`src/rtl/muldiv_unit.sv`:
```
// Iterative multiply/divide unit: shift-add multiply or restoring divide over Dbits cycles, HI/LO result.
// Define MULDIV_DIV_EN to build the divide datapath; without it divide ops complete at once with zero results.
module muldiv_unit #(
    parameter int Dbits = 32
) (
    input  logic             clock,
    input  logic             reset_n,
    input  logic             start,
    input  logic [1:0]       op,
    input  logic [Dbits-1:0] A,
    input  logic [Dbits-1:0] B,
    output logic             busy,
    output logic             done,
    output logic [Dbits-1:0] hi,
    output logic [Dbits-1:0] lo,
    output logic             dbz
);

    localparam int CW = $clog2(Dbits) + 1;

    if ((Dbits < 4) || ((Dbits % 2) != 0)) begin : g_bad_dbits
        $error("muldiv_unit: Dbits must be even and at least 4");
    end

    typedef enum logic [1:0] {
        S_IDLE,
        S_RUN,
        S_FIX,
        S_DONE
    } state_t;

    state_t             state_q, state_d;
    logic [CW-1:0]      cnt_q, cnt_d;
    logic [2*Dbits-1:0] acc_q, acc_d;
    logic [Dbits-1:0]   opnd_q, opnd_d;
    logic               sp_q, sp_d;
    logic [Dbits-1:0]   hi_q, hi_d;
    logic [Dbits-1:0]   lo_q, lo_d;
    logic               dbz_q, dbz_d;
    logic               busy_q, done_q;

    logic               a_neg, b_neg;
    logic [Dbits-1:0]   a_mag, b_mag;
    logic [Dbits:0]     sum;
`ifdef MULDIV_DIV_EN
    logic               div_q, div_d;
    logic               sr_q, sr_d;
    logic [Dbits:0]     shifted, trial;
`endif

    assign a_neg = op[0] & A[Dbits-1];
    assign b_neg = op[0] & B[Dbits-1];
    assign a_mag = a_neg ? -A : A;
    assign b_mag = b_neg ? -B : B;

    always_comb begin
        state_d = state_q;
        cnt_d   = cnt_q;
        acc_d   = acc_q;
        opnd_d  = opnd_q;
        sp_d    = sp_q;
        hi_d    = hi_q;
        lo_d    = lo_q;
        dbz_d   = dbz_q;
        sum     = '0;
`ifdef MULDIV_DIV_EN
        div_d   = div_q;
        sr_d    = sr_q;
        shifted = '0;
        trial   = '0;
`endif
        case (state_q)
            S_IDLE: begin
                if (start) begin
                    cnt_d = '0;
                    sp_d  = a_neg ^ b_neg;
                    if (op[1]) begin
`ifdef MULDIV_DIV_EN
                        div_d  = 1'b1;
                        sr_d   = a_neg;
                        acc_d  = {{Dbits{1'b0}}, a_mag};
                        opnd_d = b_mag;
                        if (B == '0) begin
                            state_d = S_DONE;
                            hi_d    = A;
                            lo_d    = '1;
                            dbz_d   = 1'b1;
                        end else begin
                            state_d = S_RUN;
                        end
`else
                        state_d = S_DONE;
                        hi_d    = '0;
                        lo_d    = '0;
                        dbz_d   = 1'b0;
`endif
                    end else begin
`ifdef MULDIV_DIV_EN
                        div_d = 1'b0;
                        sr_d  = 1'b0;
`endif
                        // multiplier sits in the low half and is consumed LSB first
                        acc_d   = {{Dbits{1'b0}}, b_mag};
                        opnd_d  = a_mag;
                        state_d = S_RUN;
                    end
                end
            end
            S_RUN: begin
                cnt_d = cnt_q + CW'(1);
`ifdef MULDIV_DIV_EN
                if (div_q) begin
                    shifted = acc_q[2*Dbits-1:Dbits-1];
                    trial   = shifted - {1'b0, opnd_q};
                    if (!trial[Dbits]) begin
                        acc_d = {trial[Dbits-1:0], acc_q[Dbits-2:0], 1'b1};
                    end else begin
                        acc_d = {shifted[Dbits-1:0], acc_q[Dbits-2:0], 1'b0};
                    end
                end else begin
                    sum   = {1'b0, acc_q[2*Dbits-1:Dbits]}
                          + (acc_q[0] ? {1'b0, opnd_q} : {(Dbits+1){1'b0}});
                    acc_d = {sum, acc_q[Dbits-1:1]};
                end
`else
                sum   = {1'b0, acc_q[2*Dbits-1:Dbits]}
                      + (acc_q[0] ? {1'b0, opnd_q} : {(Dbits+1){1'b0}});
                acc_d = {sum, acc_q[Dbits-1:1]};
`endif
                if (cnt_q == CW'(Dbits - 1)) begin
                    state_d = S_FIX;
                end
            end
            S_FIX: begin
`ifdef MULDIV_DIV_EN
                if (div_q) begin
                    lo_d = sp_q ? -acc_q[Dbits-1:0] : acc_q[Dbits-1:0];
                    hi_d = sr_q ? -acc_q[2*Dbits-1:Dbits] : acc_q[2*Dbits-1:Dbits];
                end else begin
                    {hi_d, lo_d} = sp_q ? -acc_q : acc_q;
                end
`else
                {hi_d, lo_d} = sp_q ? -acc_q : acc_q;
`endif
                dbz_d   = 1'b0;
                state_d = S_DONE;
            end
            S_DONE: begin
                state_d = S_IDLE;
            end
            default: begin
                state_d = S_IDLE;
            end
        endcase
    end

    always_ff @(posedge clock) begin
        if (!reset_n) begin
            state_q <= S_IDLE;
            cnt_q   <= '0;
            acc_q   <= '0;
            opnd_q  <= '0;
            sp_q    <= 1'b0;
            hi_q    <= '0;
            lo_q    <= '0;
            dbz_q   <= 1'b0;
            busy_q  <= 1'b0;
            done_q  <= 1'b0;
`ifdef MULDIV_DIV_EN
            div_q   <= 1'b0;
            sr_q    <= 1'b0;
`endif
        end else begin
            state_q <= state_d;
            cnt_q   <= cnt_d;
            acc_q   <= acc_d;
            opnd_q  <= opnd_d;
            sp_q    <= sp_d;
            hi_q    <= hi_d;
            lo_q    <= lo_d;
            dbz_q   <= dbz_d;
            busy_q  <= (state_d != S_IDLE);
            done_q  <= (state_d == S_DONE);
`ifdef MULDIV_DIV_EN
            div_q   <= div_d;
            sr_q    <= sr_d;
`endif
        end
    end

    assign busy = busy_q;
    assign done = done_q;
    assign hi   = hi_q;
    assign lo   = lo_q;
    assign dbz  = dbz_q;

endmodule

```
`config.mk`:
```
export PLATFORM = asap7
export DESIGN_NAME = muldiv_unit
export DESIGN_NICKNAME = d
export VERILOG_FILES = /design/src/rtl/muldiv_unit.sv
export SDC_FILE = /design/constraint.sdc
export NUM_CORES = 1
export LEC_CHECK = 0
export ABC_AREA = 1
export BUFFER_PORTS_ARGS = -buffer_cell BUFx2_ASAP7_75t_R
export CAP_MARGIN = 20
export CORE_AREA = 1.5 1.5 23.1 23.3
export CORNER = BC
export DETAILED_ROUTE_END_ITERATION = 7
export DIE_AREA = 0 0 24.6 24.8
export PLACE_DENSITY_LB_ADDON = 0.15
export SLEW_MARGIN = 20
export SYNTH_ARGS = -nofsm -noshare
export SYNTH_HDL_FRONTEND = slang
export SYNTH_SLANG_ARGS = --single-unit
```
`constraint.sdc`:
```
# times in ps, capacitances in fF
create_clock -name clock -period 290 [get_ports clock]
set_clock_uncertainty 20 [all_clocks]
set_input_delay 14.5 -clock clock [delete_from_list [all_inputs] [get_ports clock]]
set_output_delay 14.5 -clock clock [all_outputs]
set_load 1 [all_outputs]
```
==> results.sh, run 1 <==
export IMPL_synth_comb_area_leader="compound AO/OA/AOI/OAI gates"
export IMPL_vdd_drop_max_uv=7907
export IMPL_synth_cell_type_count=37
export IMPL_clkSinkCount=171
export IMPL_hp_start="B[17]"
export IMPL_startpoint="acc_q[0]$_SDFFE_PN0P_"
export IMPL_outcome="finished with violations"
export IMPL_hold_violations=0
export IMPL_final_cell_mix="BUFx2, INVx1, NAND2x1"
export IMPL_io_pins=136
export IMPL_total_power_mw=3.470
export IMPL_num_fill_cells=2585
export IMPL_grt_usage_pct=11.41
export IMPL_synth_fp_nets=2095
export IMPL_drtIter0Drc=365
export IMPL_dr_pass1_iters=4
export IMPL_wl_m4_um=562
export IMPL_power_density_nw_per_um2=12450
export IMPL_syn_area_um2=229.0
export IMPL_post_dp_hpwl_um=4665
export IMPL_avgSynthCellArea_um2=0.1131
export IMPL_route_m3_wl_um=2722
export IMPL_synth_compound_area_share_pct=31.25
export IMPL_grt_ovfl_total=0
export IMPL_vias_per_cell=7.051
export IMPL_yosys_area_share_simple_pct=30.72
export IMPL_critPathLaunchType="register"
export IMPL_dieArea_um2=610.1
export IMPL_tightestPinTransition_ps=139.4
export IMPL_drv_cap=0
export IMPL_end_kind="register"
export IMPL_clk_pin_slew_ps=13
export IMPL_cts_root_buf="BUFx8"
export IMPL_remaining_drc_errors=0
export IMPL_criticalPathCategory="reg2reg"
export IMPL_ant_nets=0
export IMPL_wirelength_um=5854
export IMPL_start_util_pct=49.20
export IMPL_ys_seq_elements=171
export IMPL_cts_max_level=4
export IMPL_setup_ws_ps=-2.307
export IMPL_cts_tree="done"
export IMPL_syn_inst=2025
export IMPL_arrival_ps=319
export IMPL_cp_required_ps=317
export IMPL_grt_pass1_vias=17120
export IMPL_placement_io_buffers=134
export IMPL_fmax_mhz=3421
export IMPL_core_area_um2=465.4
export IMPL_min_period_ps=292.3
export IMPL_vias=18900
export IMPL_critPathMaxFanout=7
export IMPL_synth_xor_area_share_pct=7.080
export IMPL_numCtsBuffers=17
export IMPL_finalSetupViolCount=4
export IMPL_period_share_pct=100.8
export IMPL_wl_per_cell_um=2.184
export IMPL_wl_m2_um=2432
export IMPL_multi_input_area_um2=158.9
export IMPL_yosys_warnings=1
export IMPL_hold_slack_ps=2.222
export IMPL_yosysSeqAreaShare_pct=21.78
export IMPL_die_w_um=24.60
export IMPL_final_common_cell="BUFx2"
export IMPL_grt_max_degree=45
export IMPL_p_leak_nw=191.1
export IMPL_area_delta_synth_final_pct=21.74
export IMPL_violations="negative setup slack"
export IMPL_register_area_um2=49.88
export IMPL_hold_path_class="in2reg"
export IMPL_synth_fa_ha_area_share_pct=0.08914
export IMPL_slew_headroom_pct=56.44
export IMPL_final_cell_area_um2=278.8
export IMPL_gp_congestion=0.6117
export IMPL_slew_violations=0
export IMPL_r2r_start="acc_q[0]$_SDFFE_PN0P_"
export IMPL_layout_drive_gt1_share_pct=37.54
export IMPL_die_height_um=24.80
export IMPL_grt_pass1_wl_um=8996
export IMPL_rows=80
export IMPL_diodes=0
export IMPL_final_core_utilization_pct=59.90
export IMPL_nNetsFinal=2577
export IMPL_rsz0062_at_grt="yes"
export IMPL_cts_buffer_depth=2
export IMPL_placed_area_um2=247.2
export IMPL_clock_latency_ps=63
==> registers in the layout, indices dropped and copies added (netlist names) <==
register / flops
sp_q: 1
lo: 32
state_q: 2
done: 1
cnt_q: 6
opnd_q: 32
busy: 1
acc_q: 64
hi: 32
==> cells in the mapped netlist, drive strengths merged <==
master / count / area share [%]
AOI211: 1 / 0.076
OA21: 54 / 2.4
DFFHQN: 171 / 22
AOI21: 235 / 12
OR3: 9 / 0.34
OR2: 14 / 0.53
OA211: 19 / 0.97
AND2: 78 / 3.1
NOR2: 201 / 8.7
INV: 285 / 5.5
AO32: 23 / 1.2
TIELO: 1 / 0.019
FA: 1 / 0.089
XNOR2: 11 / 0.77
AOI221: 1 / 0.089
XOR2: 90 / 6.3
NOR3: 25 / 1.8
NAND2: 276 / 11
OR5: 2 / 0.10
BUF: 99 / 3.5
AO22: 4 / 0.23
OAI22: 1 / 0.064
AND4: 28 / 1.2
OR4: 12 / 0.53
AO21: 151 / 5.8
NAND3: 26 / 1.8
AND3: 40 / 1.5
OAI21: 167 / 8.5
==> critical path: stages (launching register included) <==
cell,delay [ps]
DFFHQNx2,52
BUFx12f,19
BUFx12f,19
NOR2x2,13
XOR2x2,35
NAND2x2,13
NOR2x2,16
NAND2x1,9
NOR2x1,13
BUFx6f,16
OAI21x1,8
AOI21x1,11
OAI21x1,10
AOI21x1,11
==> report_power, final <==
part           internal [mW]  leakage, nW  total (mW)  switching, mW
registers              0.997         28.1        1.07         0.0758
clock network          0.663         7.20        1.09          0.423
logic                  0.570          156        1.31          0.742
==> logic make-up (layout without fill, tap and decap cells) <==
family	count (synthesis)	in the layout
other cells	1	1
simple gates	711	711
buf+inv	384	879
compound gates	656	656
flops	171	171
xor+xnor	101	101
fa+ha+maj	1	1
==> area by class of cell <==
type / instances / area share (%)
Sequential cell: 171 / 17.89
Tie cell: 1 / 0.01569
Multi-Input combinational cell: 1469 / 57.01
Tap cell: 160 / 1.674
Clock buffer: 23 / 2.338
Timing Repair Buffer: 562 / 16.12
Inverter: 285 / 4.560
Clock inverter: 9 / 0.3922
==> per-layer routing <==
| layer | part of all wire, % | global-route usage [%] | up-vias |
|---|---|---|---|
| M1 | - | - | 7573 |
| M2 | 42 | 28.70 | 10250 |
| M3 | 46 | 22.03 | 966 |
| M4 | 9.6 | 2.652 | 100 |
| M5 | 2.0 | 2.183 | 5 |
| M6 | 0.27 | 0 | 0 |
| M7 | 0 | 0 | - |
==> timing repair <==
item	CTS	global route
hold endpoints to repair	88	0
hold buffers	274	0
setup buffers	0	27
setup endpoints to repair	0	23
gates resized for setup	0	22
==> per-stage QoR <==
step                setup slack (ps)  setup TNS, ps  instances
global placement               5.795              0       2346
global route                  -9.407         -154.5       2680
detailed placement             5.322              0       2346
finish                        -2.307         -3.408       2680
CTS                           0.6840              0       2652
floorplan                      4.836              0       2025
==> path summary, 6_finish.rpt <==
check	to	slack [ps]	depth (start not counted)
max reg2reg	acc_q[52]$_SDFFE_PN0P_	-2	13
min reg2reg	acc_q[63]$_SDFFE_PN0P_	22	1
min	acc_q[19]$_SDFFE_PN0P_	2	7
max	acc_q[52]$_SDFFE_PN0P_	-2	13
(Power assumes the default switching activity.)
==> run 2: changes to the inputs <==
ABC_AREA = 0   (was 1)
CORE_AREA = 1.5 1.5 21.7 21.9   (was 1.5 1.5 23.1 23.3)
DIE_AREA = 0 0 23.2 23.4   (was 0 0 24.6 24.8)
==> run 2 against run 1 <==
Compared with the run above:
- the run still ends with negative setup slack unresolved
- cell area down 9.2%
- clock power is 19% lower
- register-to-register slack got worse by 30 ps
- count of clock-buffer cells in the layout decreased by 2
- sequential share of layout area is 1.8 points higher
- wire length down 7.6%
- synthesized cell count fell by 19%
- area after synthesis fell by 12%
- setup slack worse by 30 ps
- sequential power barely moved
- flip-flop and latch count stayed put
- critical endpoint is now acc_q[61]$_SDFFE_PN0P_
- largest power group unchanged
==> results.sh, run 2 <==
export IMPL_hold_slack_ps=5.136
export IMPL_placed_area_um2=223.4
export IMPL_io_pins=136
export IMPL_finalSetupViolCount=30
export IMPL_final_common_cell="BUFx2"
export IMPL_end_kind="register"
export IMPL_wirelength_um=5412
export IMPL_ys_top_cells_by_area="DFFHQNx1, XNOR2x2, AND2x2, BUFx2, OA21x2"
export IMPL_reg2reg_slack_ps=-32
export IMPL_dieArea_um2=542.9
export IMPL_fin_cells=2287
export IMPL_hold_path_class="in2reg"
export IMPL_layout_drive_gt1_share_pct=57.37
export IMPL_die_w_um=23.20
export IMPL_num_fill_cells=2187
export IMPL_core_area_um2=407.9
export IMPL_avgSynthCellArea_um2=0.1223
export IMPL_nNetsFinal=2194
export IMPL_placement_io_buffers=134
export IMPL_critPathMaxFanout=5
export IMPL_fmax_mhz=3102
export IMPL_synth_cell_type_count=42
export IMPL_arrival_ps=359
export IMPL_r2r_start="acc_q[0]$_SDFFE_PN0P_"
export IMPL_synth_commonest_cells="DFFHQNx1, BUFx2, AND2x2"
export IMPL_syn_inst=1645
export IMPL_synth_most_common_cell="DFFHQNx1"
export IMPL_total_power_mw=3.071
export IMPL_power_density_nw_per_um2=12130
export IMPL_grt_pass1_wl_um=8193
export IMPL_slew_violations=0
export IMPL_syn_area_um2=201.1
export IMPL_clk_pin_slew_ps=17
export IMPL_outcome="finished with violations"
export IMPL_ys_seq_elements=171
export IMPL_die_height_um=23.40
export IMPL_criticalPathCategory="reg2reg"
export IMPL_diodes=0
export IMPL_cts_max_level=4
export IMPL_rr_worst_depth=11
export IMPL_grt_usage_pct=11.67
export IMPL_yosysSeqAreaShare_pct=24.79
export IMPL_hold_violations=0
export IMPL_rsz0062_at_grt="yes"
export IMPL_critPathLaunchType="register"
export IMPL_final_cell_area_um2=253.3
export IMPL_tightestPinTransition_ps=131.2
export IMPL_hp_start="A[6]"
export IMPL_remaining_drc_errors=0
export IMPL_vias=17550
export IMPL_gp_congestion=0.6065
export IMPL_largest_reg_flops=64
export IMPL_drv_cap=0
export IMPL_vias_per_cell=7.672
export IMPL_clock_latency_ps=68
export IMPL_period_share_pct=111.2
export IMPL_p_leak_nw=189.9
export IMPL_ant_nets=0
export IMPL_start_util_pct=49.31
export IMPL_cts_tree="done"
export IMPL_drtIter0Drc=420
export IMPL_cts_buffer_depth=2
export IMPL_wl_m2_um=2256
export IMPL_slew_headroom_pct=59.00
export IMPL_rows=75
export IMPL_hold_depth=6
export IMPL_yosys_area_top_type="DFFHQNx1"
export IMPL_r2r_end="acc_q[61]$_SDFFE_PN0P_"
export IMPL_route_m3_wl_um=2440
export IMPL_violations="negative setup slack"
export IMPL_grt_pass1_vias=15390
export IMPL_regMostFlops="acc_q"
export IMPL_synth_top_area_share_pct=24.79
export IMPL_vdd_drop_max_uv=5788
export IMPL_post_dp_hpwl_um=4086
export IMPL_setup_ws_ps=-32.41
export IMPL_async_reset_ff_share_pct=0
export IMPL_cts_root_buf="BUFx4"
export IMPL_wl_per_cell_um=2.366
export IMPL_final_cell_mix="BUFx2, BUFx3, DFFHQNx1"
export IMPL_synth_fp_nets=1715
export IMPL_yosys_warnings=1
export IMPL_grt_max_degree=70
export IMPL_hold_end="opnd_q[6]$_SDFFE_PN0P_"
export IMPL_place_inst=1975
export IMPL_wl_m4_um=593
export IMPL_clkSinkCount=171
export IMPL_cp_required_ps=327
export IMPL_dr_pass1_iters=4
export IMPL_area_delta_synth_final_pct=25.92
export IMPL_min_period_ps=322.4
export IMPL_numCtsBuffers=17
export IMPL_grt_ovfl_total=0
export IMPL_synth_main_ff_cell="DFFHQNx1"
==> run 2: cell count changes after synthesis, sizes merged, moves of 62 or more <==
cell	delta
NAND2	-198
XNOR2	+88
AO21	-76
BUF	+62
OR3	+74
AOI21	-222
OAI21	-120
INV	-174
NOR2	-154
==> run 2: critical path, stage by stage (launching register included) <==
cell      delay (ps)
DFFHQNx3          52
BUFx6f            17
NOR2x2             9
FAx1              32
OA21x2            24
OA21x2            17
AO211x2           24
AO211x2           22
AO221x2           26
OA21x2            22
AND4x1            25
OA31x2            20
==> run 2: stage by stage <==
step | utilization, % | TNS [ps] | setup slack (ps)
detailed placement | 54.78 | -562.1 | -35.11
finish | 62.09 | -527.4 | -32.41
CTS | 61.78 | -305.8 | -25.43
global placement | 54.78 | -459.3 | -29.90
global route | 62.09 | -706.5 | -36.28
floorplan | - | -912.2 | -80.95
==> run 2: power by group <==
part	switching, mW	leakage [nW]	total (mW)	internal [mW]
logic	0.516	156	1.14	0.622
clock network	0.417	5.43	0.887	0.469
registers	0.0722	28.1	1.05	0.975
total	1.01	190	3.07	2.07
==> run 2: logic make-up after synthesis <==
| group | Yosys count | synth area share (%) |
|---|---|---|
| adder cells (fa/ha/maj) | 16 | 1.080 |
| AO/OA/AOI/OAI | 460 | 27.08 |
| XOR/XNOR | 150 | 11.96 |
| buffers and inverters | 272 | 8.264 |
| other | 1 | 0.02175 |
| AND/OR/NAND/NOR | 575 | 26.80 |
| flip-flops | 171 | 24.79 |
==> run 2: layout make-up <==
cell class | instances | area (µm²) | area share, %
clock inverter | 11 | 2.347 | 0.9269
tap | 150 | 4.374 | 1.727
sequential | 171 | 49.91 | 19.71
timing repair buffer | 621 | 51.54 | 20.35
inverter | 111 | 4.855 | 1.917
multi-input combinational | 1201 | 135.8 | 53.60
tie | 1 | 0.04374 | 0.01727
clock buffer | 21 | 4.432 | 1.750
==> run 2: worst max-delay path by stage <==
stage	start	endpoint	slack (ps)	depth (start not counted)
final	acc_q[0]$_SDFFE_PN0P_	acc_q[61]$_SDFFE_PN0P_	-32	11
after floorplan	acc_q[0]$_SDFFE_PN0P_	acc_q[61]$_SDFFE_PN0P_	-81	16
after CTS	acc_q[0]$_SDFFE_PN0P_	acc_q[61]$_SDFFE_PN0P_	-25	11
after global routing	acc_q[0]$_SDFFE_PN0P_	acc_q[61]$_SDFFE_PN0P_	-36	11
after global placement	acc_q[0]$_SDFFE_PN0P_	acc_q[50]$_SDFFE_PN0P_	-30	12
after detailed placement	acc_q[0]$_SDFFE_PN0P_	acc_q[50]$_SDFFE_PN0P_	-35	12
==> run 2: timing repair <==
item	4_1_cts	5_1_grt
setup buffers	12	5
endpoints found under the setup margin	27	41
cloned	6	2
resized for setup	29	7
hold buffers	255	0
endpoints found under the hold margin	120	0
pin swaps	20	20
==> run 2: per-layer routing <==
metal / share of wire [%] / global-route usage (%) / vias to the layer above
M4: 11 / 2.783 / 118
M5: 2.2 / 2.169 / 4
M1: - / - / 6792
M2: 42 / 30.22 / 9504
M3: 45 / 21.83 / 1127
M7: 0 / 0 / -
M6: 0 / 0 / 0
==> run 3: changes to the inputs <==
SKIP_LAST_GASP = 1   (was default)
==> run 3 against run 2 <==
Compared with the run above:
- the run still ends with negative setup slack unresolved
- maximum frequency is 0.56% higher
- clock power is essentially flat
- critical path depth did not move
- cell area increased by 0.21%
- sequential share of layout area is essentially flat
- flip-flop and latch count did not move
- critical path type unchanged
- largest cell class unchanged
==> results.sh, run 3 (synthesis gave the netlist of run 2 again) <==
export IMPL_drtIter0Drc=501
export IMPL_placement_io_buffers=134
export IMPL_min_period_ps=320.6
export IMPL_rows=75
export IMPL_slew_violations=0
export IMPL_cts_buffer_depth=2
export IMPL_vias_per_cell=7.668
export IMPL_vdd_drop_max_uv=5781
export IMPL_finalSetupViolCount=30
export IMPL_core_area_um2=407.9
export IMPL_hold_violations=0
export IMPL_diodes=0
export IMPL_final_common_cell="BUFx2"
export IMPL_grt_max_degree=70
export IMPL_outcome="finished with violations"
export IMPL_cts_max_level=4
export IMPL_drv_cap=0
export IMPL_cp_required_ps=328
export IMPL_grt_ovfl_total=0
export IMPL_arrival_ps=358
export IMPL_clock_latency_ps=67
export IMPL_tightestPinTransition_ps=147.6
export IMPL_regMostFlops="acc_q"
export IMPL_fmax_mhz=3119
export IMPL_die_height_um=23.40
export IMPL_num_fill_cells=2181
export IMPL_largest_reg_flops=64
export IMPL_cts_tree="done"
export IMPL_die_w_um=23.20
export IMPL_final_core_utilization_pct=62.22
export IMPL_period_share_pct=110.6
export IMPL_total_power_mw=3.074
export IMPL_ant_nets=0
export IMPL_remaining_drc_errors=0
export IMPL_setup_ws_ps=-30.62
export IMPL_final_cell_mix="BUFx2, BUFx3, DFFHQNx1"
export IMPL_io_pins=136
export IMPL_hold_slack_ps=5.628
export IMPL_grt_pass1_vias=15400
export IMPL_power_density_nw_per_um2=12110
export IMPL_post_dp_hpwl_um=4086
export IMPL_area_delta_synth_final_pct=26.18
export IMPL_gp_congestion=0.6065
export IMPL_dieArea_um2=542.9
export IMPL_p_leak_nw=190.6
export IMPL_layout_drive_gt1_share_pct=57.44
export IMPL_cts_root_buf="BUFx4"
export IMPL_multi_input_area_um2=135.9
export IMPL_wl_per_cell_um=2.369
export IMPL_rsz0062_at_grt="yes"
export IMPL_slew_headroom_pct=53.88
export IMPL_register_area_um2=49.91
export IMPL_critPathLaunchType="register"
export IMPL_start_util_pct=49.31
export IMPL_end_kind="register"
export IMPL_nNetsFinal=2195
export IMPL_wirelength_um=5421
export IMPL_clk_pin_slew_ps=16
export IMPL_clkSinkCount=171
export IMPL_vias=17540
export IMPL_violations="negative setup slack"
export IMPL_numCtsBuffers=17
export IMPL_hold_path_class="in2reg"
export IMPL_grt_usage_pct=11.67
export IMPL_criticalPathCategory="reg2reg"
export IMPL_dr_pass1_iters=4
export IMPL_grt_pass1_wl_um=8192
export IMPL_critPathMaxFanout=5
## run 3: cell type report
cell class | instances | share of cell area (%)
repair buffers | 622 | 20.45
tie cells | 1 | 0.01724
well taps | 150 | 1.724
flip-flops and latches | 171 | 19.67
multi-input cells | 1201 | 53.56
clock buffers | 21 | 1.747
clock inverters | 11 | 0.9250
inverters | 111 | 1.919
## run 3: report_power, final
group          total [mW]  switching, mW  internal (mW)
sequential           1.05         0.0725          0.975
clock               0.886          0.417          0.469
combinational        1.14          0.516          0.624
## run 3: through the flow
step | cell area, µm² | setup slack, ps | cells | TNS [ps]
floorplan | 202.3 | -80.95 | 1645 | -912.2
global placement | 223.4 | -29.90 | 1975 | -459.3
detailed placement | 223.4 | -35.11 | 1975 | -562.1
CTS | 251.9 | -25.43 | 2280 | -335.1
global route | 253.8 | -36.28 | 2288 | -724.7
finish | 253.8 | -30.62 | 2288 | -501.7
## run 3: worst paths after layout
kind                         startpoint                      to  slack, ps  depth (start not counted)
hold reg to reg     hi[30]$_SDFFE_PN0P_     hi[30]$_SDFFE_PN0P_         16                          1
hold / removal                     A[6]  opnd_q[6]$_SDFFE_PN0P_          6                          6
setup reg to reg  acc_q[0]$_SDFFE_PN0P_  acc_q[61]$_SDFFE_PN0P_        -31                         11
setup / recovery  acc_q[0]$_SDFFE_PN0P_  acc_q[61]$_SDFFE_PN0P_        -31                         11
## run 3: repair_timing
item                                    in CTS  in global routing
endpoints found under the setup margin      27                 41
hold buffers                               255                  0
gates resized for setup                     25                 24
setup buffers                               12                 10
cloned                                       6                  1
endpoints found under the hold margin      120                  0
pin swaps                                   19                 32
## run 3: layer usage
| metal | GRT usage (%) | vias to the layer above | routed length, µm | part of all wire [%] |
|---|---|---|---|---|
| M1 | - | 6794 | - | - |
| M2 | 30.21 | 9511 | 2265 | 42 |
| M3 | 21.83 | 1108 | 2459 | 45 |
| M4 | 2.783 | 129 | 576 | 11 |
| M5 | 2.169 | 2 | 119 | 2.2 |
| M6 | 0 | 0 | 0 | 0 |
| M7 | 0 | - | 0 | 0 |
## run 3: worst max-delay path, stage by stage (launching register included)
cell and delay [ps]:
DFFHQNx3 52, BUFx6f 17, NOR2x2 9, FAx1 32
OA21x2 24, OA21x2 17, AO211x2 24, AO211x2 22
AO221x2 26, OA21x2 22, AND4x1 25, OA31x2 19
